[src/rtl/chacha_pkg.sv]
// Shared ChaCha20 types, constants and state-matrix helpers.
// The standard word n sits at matrix[3-n/4][3-n%4].
package chacha_pkg;

    typedef logic [31:0] word_t;
    typedef word_t [3:0][3:0] matrix_t;

    typedef struct packed {
        logic [1:0] row;
        logic [1:0] col;
    } pos_t;

    localparam word_t CHACHA_CONST [4] = '{
        32'h61707865, 32'h3320646e, 32'h79622d32, 32'h6b206574
    };

    typedef enum logic [2:0] {
        S_IDLE,
        S_LOAD,
        S_RUN,
        S_FFWD,
        S_EMIT,
        S_NEXT
    } seq_state_e;

    function automatic pos_t word_pos(input logic [3:0] n);
        pos_t p;
        p.row = 2'd3 - n[3:2];
        p.col = 2'd3 - n[1:0];
        return p;
    endfunction

    function automatic matrix_t build_state(
        input logic [255:0] key,
        input logic [95:0]  nonce,
        input word_t        ctr
    );
        matrix_t m;
        pos_t    p;
        word_t   w;
        m = '0;
        for (int n = 0; n < 16; n++) begin
            if (n < 4)
                w = CHACHA_CONST[n];
            else if (n < 12)
                w = key[32*(n-4) +: 32];
            else if (n == 12)
                w = ctr;
            else
                w = nonce[32*(n-13) +: 32];
            p = word_pos(4'(n));
            m[p.row][p.col] = w;
        end
        return m;
    endfunction

endpackage

[src/rtl/chacha_block_sequencer.sv]
// Sequences the external ChaCha20 round engine: load, run, feed-forward
// and stream 16 keystream words per block over valid/ready.
module chacha_block_sequencer
    import chacha_pkg::*;
#(
    parameter int NUM_BLOCKS  = 1,
    parameter int LOAD_CYCLES = 2
) (
    input  logic           clk,
    input  logic           rst_n,
    input  logic           start,
    input  logic [255:0]   key,
    input  logic [95:0]    nonce,
    input  logic [31:0]    init_counter,
    output logic           busy,
    output logic           setRounds,
    output matrix_t        chachamatrixIN,
    input  matrix_t        chachamatrixOUT,
    input  logic           blockready,
    output logic [31:0]    ks_word,
    output logic           ks_valid,
    input  logic           ks_ready,
    output logic           ks_last,
    output logic           ctr_wrap_err
);

    localparam pos_t CTR_POS = word_pos(4'd12);
    localparam pos_t W0_POS  = word_pos(4'd0);

    seq_state_e  state_q;
    matrix_t     matrix_q;
    matrix_t     sum_q;
    matrix_t     sum_d;
    logic [3:0]  idx_q;
    logic [7:0]  blk_q;
    logic [15:0] load_cnt_q;
    logic        br_q;
    logic        busy_q;
    logic        set_rounds_q;
    word_t       ks_word_q;
    logic        ks_valid_q;
    logic        ks_last_q;
    logic        err_q;
    pos_t        nxt_pos;
    word_t       nxt_word;
    logic        last_blk;

    assign busy           = busy_q;
    assign setRounds      = set_rounds_q;
    assign chachamatrixIN = matrix_q;
    assign ks_word        = ks_word_q;
    assign ks_valid       = ks_valid_q;
    assign ks_last        = ks_last_q;
    assign ctr_wrap_err   = err_q;

    assign last_blk = (blk_q == 8'(NUM_BLOCKS - 1));

    always_comb begin
        sum_d = '0;
        for (int r = 0; r < 4; r++) begin
            for (int c = 0; c < 4; c++) begin
                sum_d[r][c] = chachamatrixOUT[r][c] + matrix_q[r][c];
            end
        end
        nxt_pos  = word_pos(idx_q + 4'd1);
        nxt_word = sum_q[nxt_pos.row][nxt_pos.col];
    end

    always_ff @(posedge clk) begin
        if (!rst_n) begin
            state_q      <= S_IDLE;
            matrix_q     <= '0;
            sum_q        <= '0;
            idx_q        <= '0;
            blk_q        <= '0;
            load_cnt_q   <= '0;
            br_q         <= 1'b0;
            busy_q       <= 1'b0;
            set_rounds_q <= 1'b1;
            ks_word_q    <= '0;
            ks_valid_q   <= 1'b0;
            ks_last_q    <= 1'b0;
            err_q        <= 1'b0;
        end else begin
            br_q <= blockready;
            unique case (state_q)
                S_IDLE: begin
                    if (start) begin
                        matrix_q     <= build_state(key, nonce, init_counter);
                        busy_q       <= 1'b1;
                        err_q        <= 1'b0;
                        set_rounds_q <= 1'b1;
                        blk_q        <= '0;
                        load_cnt_q   <= '0;
                        state_q      <= S_LOAD;
                    end
                end
                S_LOAD: begin
                    if (load_cnt_q == 16'(LOAD_CYCLES - 1)) begin
                        set_rounds_q <= 1'b0;
                        state_q      <= S_RUN;
                    end else begin
                        load_cnt_q <= load_cnt_q + 16'd1;
                    end
                end
                S_RUN: begin
                    // Only a fresh 0->1 transition marks a finished block.
                    if (blockready && !br_q) begin
                        set_rounds_q <= 1'b1;
                        state_q      <= S_FFWD;
                    end
                end
                S_FFWD: begin
                    sum_q      <= sum_d;
                    ks_word_q  <= sum_d[W0_POS.row][W0_POS.col];
                    ks_valid_q <= 1'b1;
                    ks_last_q  <= 1'b0;
                    idx_q      <= '0;
                    state_q    <= S_EMIT;
                end
                S_EMIT: begin
                    if (ks_ready) begin
                        if (idx_q != 4'd15) begin
                            idx_q     <= idx_q + 4'd1;
                            ks_word_q <= nxt_word;
                            ks_last_q <= (idx_q == 4'd14) && last_blk;
                        end else begin
                            ks_valid_q <= 1'b0;
                            ks_last_q  <= 1'b0;
                            blk_q      <= blk_q + 8'd1;
                            if (last_blk) begin
                                busy_q  <= 1'b0;
                                state_q <= S_IDLE;
                            end else if (&matrix_q[CTR_POS.row][CTR_POS.col]) begin
                                err_q   <= 1'b1;
                                busy_q  <= 1'b0;
                                state_q <= S_IDLE;
                            end else begin
                                state_q <= S_NEXT;
                            end
                        end
                    end
                end
                S_NEXT: begin
                    matrix_q[CTR_POS.row][CTR_POS.col] <=
                        matrix_q[CTR_POS.row][CTR_POS.col] + 32'd1;
                    load_cnt_q <= '0;
                    state_q    <= S_LOAD;
                end
                default: begin
                    state_q <= S_IDLE;
                end
            endcase
        end
    end

endmodule

[config.mk]
export PLATFORM = asap7
export DESIGN_NAME = chacha_block_sequencer
export DESIGN_NICKNAME = d
export VERILOG_FILES = /design/src/rtl/chacha_pkg.sv /design/src/rtl/chacha_block_sequencer.sv
export SDC_FILE = /design/constraint.sdc
export NUM_CORES = 2
export LEC_CHECK = 0
export ABC_AREA = 1
export BUFFER_PORTS_ARGS = -buffer_cell BUFx4_ASAP7_75t_R
export CORE_ASPECT_RATIO = 1.2
export CORE_MARGIN = 1
export CORE_UTILIZATION = 45
export CORNER = TC
export DETAILED_ROUTE_END_ITERATION = 12
export GPL_TIMING_DRIVEN = 0
export PLACE_DENSITY = 0.72
export SLEW_MARGIN = 20
export SYNTH_ARGS = -nofsm -noshare
export SYNTH_HDL_FRONTEND = slang
export SYNTH_SLANG_ARGS = --single-unit
[constraint.sdc]
# times in ps, capacitances in fF
create_clock -name clk -period 414 [get_ports clk]
set_input_delay 20.7 -clock clk [delete_from_list [all_inputs] [get_ports clk]]
set_output_delay 20.7 -clock clk [all_outputs]
set_load 3 [all_outputs]
* After elaboration in Yosys (flattened, before gate mapping)
Index checks and enable logic that the tools add are counted.
Cells by class: add/subtract/negate cells 22, $lt $le $gt $ge 2, equality and inequality tests 18, multiplexer cells 48, reductions and logical operators 22
Operator list (count):
- 32-bit adder | 12
- 128-bit binary-select mux with 2-bit select | 1
- 128-bit 2-to-1 mux | 2
- 32-bit one-hot mux with 2 select lines | 2
- 32-bit by 31-bit adder with 32-bit output | 3
- 32-bit 2-to-1 mux | 3
- 32-bit binary-select mux with 2-bit select | 1
- 16-bit one-hot mux with 3 select lines | 1
- 32-bit by 1-bit adder with 32-bit output (second input constant) | 1
- 32-bit by 30-bit adder with 32-bit output | 1
- 16-bit 2-to-1 mux | 2
- 32-bit AND reduction | 1
- 8-bit 2-to-1 mux | 3
- 3-bit 2-to-1 mux | 7
- 2-bit inequality test (second input constant) | 9
- 3-bit one-hot mux with 6 select lines | 1
- 16-bit by 1-bit adder with 16-bit output (second input constant) | 1
- 16-bit by 1-bit == test with 1-bit output (second input constant) | 1
- 1-bit 2-to-1 mux | 16
- 8-bit one-hot mux with 2 select lines | 1
- 5-bit AND reduction | 2
- 3-bit AND reduction | 3
- 8-bit by 1-bit adder with 8-bit output (second input constant) | 1
- 8-bit zero test | 1
- 21 further kinds | 36
Word-level totals: bits in registers 968, bits of input ports 901, output and inout port bits 549, logic and storage cells 154

* Depth between registers and ports, before layout
word-level depth 9, depth in mapped cells 15, gate-level depth less buffers 14

* Least setup slack after synthesis
No wires, ideal clock.
path kind reg2reg, from reg chachamatrixIN[449] (netlist name), to reg sum_q[442] (netlist name), setup time 21.5 ps, data arrival time 458.9 ps, required time 392.5 ps, setup slack -66.4 ps, stages on the path, launching flop included 16, buffers on the path 4, clock period less this slack 480.4 ps, path through DFFHQNx1 > BUFx6f > INVx3 > BUFx2 > BUFx2 > BUFx3 > FAx1 > INVx1 > NAND2x1 > OAI21x1 > INVx1 > OR3x1 > NAND2x1 > AO21x1 > NAND2x1 > AOI21x1
RTL lines:
- end signal: assignment | RTL line chacha_block_sequencer.sv:114 | sum_q <= sum_d;
- end: declaration | RTL line chacha_block_sequencer.sv:32 | matrix_t sum_q;

==> results.sh <==
export IMPL_grt_pass1_wl_mm=75.9
export IMPL_die_area_um2=3160
export IMPL_drt_antenna_violating_nets=0
export IMPL_syn_cell_area_um2=1320
export IMPL_fillCellCount=14800
export IMPL_vias=131000
export IMPL_cts_sinks=966
export IMPL_synth_seq_area_share=0.213
export IMPL_detailed_place_hpwl_mm=43.9
export IMPL_grt_max_degree=67
export IMPL_grt_overflow=0
export IMPL_hold_viol=0
export IMPL_yosysWarnings=1
export IMPL_drtIter0Drc=2170
export IMPL_max_freq_mhz=2340
export IMPL_powerDensity_nw_per_um2=10800
export IMPL_rows=219
export IMPL_fin_crit_ps=427
export IMPL_status="finished with violations"
export IMPL_setup_worst_path_end_class="register"
export IMPL_seqCellArea_um2=282
export IMPL_fp_dieH_um=61.4
export IMPL_slew_viol_final=0
export IMPL_tns_ps=-49.6
export IMPL_setup_ws_ps=-12.6
export IMPL_power_total_uw=18800
export IMPL_hold_slack_ps=1.52
export IMPL_crit_arrival_ps=512
export IMPL_vias_per_cell=7.81
export IMPL_grtUsageTotal=0.204
export IMPL_drive_gt1_frac=0.462
export IMPL_grt_pass1_vias=114000
export IMPL_synthCells=11700
export IMPL_nNetsFinal=17100
export IMPL_yosysTopAreaCellShare=0.213
export IMPL_p_leak_uw=1.62
export IMPL_setup_worst_path_class="register to register"
export IMPL_rsz0062_at_grt="yes"
export IMPL_top_usage_layer="M2"
export IMPL_multi_input_area_um2=919
export IMPL_failed_checks="setup timing"
export IMPL_io_buffers=1373
export IMPL_cp_max_fo=66
export IMPL_worst_slew_pin_transition_ps=209
export IMPL_dr_wl_m4_mm=8.98
export IMPL_synth_cells_most_frequent="INVx1 (1752), AOI21x1 (1565), NAND2x1 (1166)"
export IMPL_cp_start_kind="register"
export IMPL_core_area_um2=2920
export IMPL_setup_violations=15
export IMPL_initial_core_util=0.452
export IMPL_antennaDiodeCount=0
export IMPL_root_buffer="BUFx16f"
export IMPL_grt_use_m2=0.420
export IMPL_synthArstFlopShare=0
export IMPL_use_m4=0.0940
export IMPL_utilization=0.593
export IMPL_fin_skew_ps=12.9
export IMPL_first_pass_iters=5
export IMPL_crit_required_ps=499
export IMPL_drc=0
export IMPL_wirelength_m2_mm=17.5
export IMPL_yosysMostFrequentCell="INVx1"
export IMPL_period_share=1.03
export IMPL_dp_worst_setup_slack_ps=-60.0
export IMPL_syn_area_per_cell_um2=0.113
export IMPL_peakVddDrop_uv=5700
export IMPL_cts_tree="built"
export IMPL_synth_main_ff_cell="DFFHQNx1"
export IMPL_routed_wl_m3_mm=26.1
export IMPL_die_w_um=51.5
export IMPL_wire_per_inst_um=3.37
export IMPL_numCtsBuffers=56
export IMPL_yosysUniqueCellTypes=45
export IMPL_htreeDepth=2
export IMPL_synth_seq_cells=966
export IMPL_max_slew_margin=0.346
export IMPL_flow_area_growth_from_synthesis_pct=31.1
export IMPL_insertion_delay_ps=109
export IMPL_routed_wl_mm=56.6
export IMPL_synthTopCellsByArea="DFFHQNx1 (21%), AOI21x1 (14%), OAI21x1 (9.1%)"
export IMPL_synth_top_cell_by_area="DFFHQNx1"
export IMPL_place_congestion=0.813
export IMPL_max_cap_violations=0
export IMPL_cts_buffer_depth=3
export IMPL_ios=1450
export IMPL_use_m3=0.404
export IMPL_hp_class="input pin to register"
export IMPL_path_clk_slew_ps=18
state kept, by name, indices dropped and copies added (netlist names):
signal          count
state_q             3
setRounds           1
blk_q               8
sum_q             512
idx_q               4
ctr_wrap_err        1
ks_valid            1
ks_word            32
br_q                1
chachamatrixIN    385
load_cnt_q         16
busy                1
ks_last             1
worst max-delay path, cell delays in order (launching register included):
cell	delay, ps
DFFHQNx1	59
BUFx6f	26
INVx8	11
BUFx12f	22
BUFx16f	21
FAx1	50
INVx1	18
NAND2x1	16
OAI21x1	17
INVx1	15
OR3x1	24
NAND2x1	16
BUFx3	23
AOI21x1	14
OAI21x1	16
AOI21x1	14
where the power goes:
group          switching [uW]  internal (uW)  total, uW
sequential                522           3710       4230
clock                    1200           1670       2860
combinational            6990           4720      11700
total                    8710          10100      18800
cell type report:
cell class,count,share of cell area
flip-flops and latches,966,0.162
plain buffers,588,0.0269
clock buffers,78,0.0172
multi-input cells,8424,0.530
tie cells,72,0.00182
repair buffers,4307,0.205
well taps,548,0.00921
clock inverters,26,0.00328
inverters,1761,0.0446
cells in the final DEF, fill, tap and decap left out, types with 54 or more instances in the layout:
master | synthesis | final
AND2x2 | 487 | 485
AND3x1 | 184 | 183
AO21x1 | 386 | 384
AOI211x1 | 149 | 149
AOI21x1 | 1565 | 1565
AOI221x1 | 54 | 54
BUFx2 | 511 | 3365
BUFx24 | 0 | 60
BUFx3 | 43 | 110
BUFx4 | 3 | 1376
DFFHQNx1 | 966 | 965
INVx1 | 1752 | 1749
NAND2x1 | 1166 | 1161
NAND3x1 | 58 | 58
NOR2x1 | 1037 | 1033
NOR3x1 | 170 | 170
OA211x2 | 57 | 57
OA21x2 | 1017 | 1017
OAI21x1 | 1032 | 1032
OR2x2 | 223 | 223
OR3x1 | 93 | 93
TIELOx1 | 1 | 72
XNOR2x2 | 368 | 368
XOR2x2 | 303 | 303
kinds of logic (layout without fill, tap and decap cells):
| family | count (synthesis) | count (layout) | share of synthesized area |
|---|---|---|---|
| simple gates | 3451 | 3451 | 0.242 |
| flops | 966 | 966 | 0.213 |
| other cells | 1 | 72 | 0.0000331 |
| compound gates | 4275 | 4275 | 0.368 |
| fa+ha+maj | 26 | 26 | 0.00335 |
| buf+inv | 2350 | 6760 | 0.0929 |
| xor+xnor | 672 | 672 | 0.0815 |
path summary, 6_finish.rpt:
| path | startpoint | endpoint | slack, ps | cells after the start |
|---|---|---|---|---|
| worst max-delay path | chachamatrixIN[449]$_SDFFE_PN0P_ | sum_q[441]$_SDFFE_PN0P_ | -13 | 15 |
| worst min-delay path | chachamatrixOUT[289] | sum_q[289]$_SDFFE_PN0P_ | 2 | 4 |
| worst max register to register | chachamatrixIN[449]$_SDFFE_PN0P_ | sum_q[441]$_SDFFE_PN0P_ | -13 | 15 |
| worst min register to register | sum_q[263]$_SDFFE_PN0P_ | sum_q[263]$_SDFFE_PN0P_ | 60 | 1 |
what timing repair did:
action,4_1_cts,5_1_grt
resized for setup,12,45
pin swaps,4,47
setup endpoints to repair,262,139
cloned,0,0
setup buffers,3,59
hold endpoints to repair,926,90
hold buffers,2769,105
per-layer routing:
layer | up-vias | share of wire
M6 | 16 | 0.0023
M2 | 69800 | 0.31
M5 | 133 | 0.068
M3 | 12000 | 0.46
M1 | 46900 | -
M4 | 2142 | 0.16
M7 | - | 0.00076
metrics by stage:
step | instance area (um^2) | instances
after detailed placement | 1480 | 13700
after CTS | 1720 | 16600
after global routing | 1730 | 16800
final | 1730 | 16800
after global placement | 1480 | 13700
after floorplan | 1330 | 11800
Power figures use the tool's default switching activity.
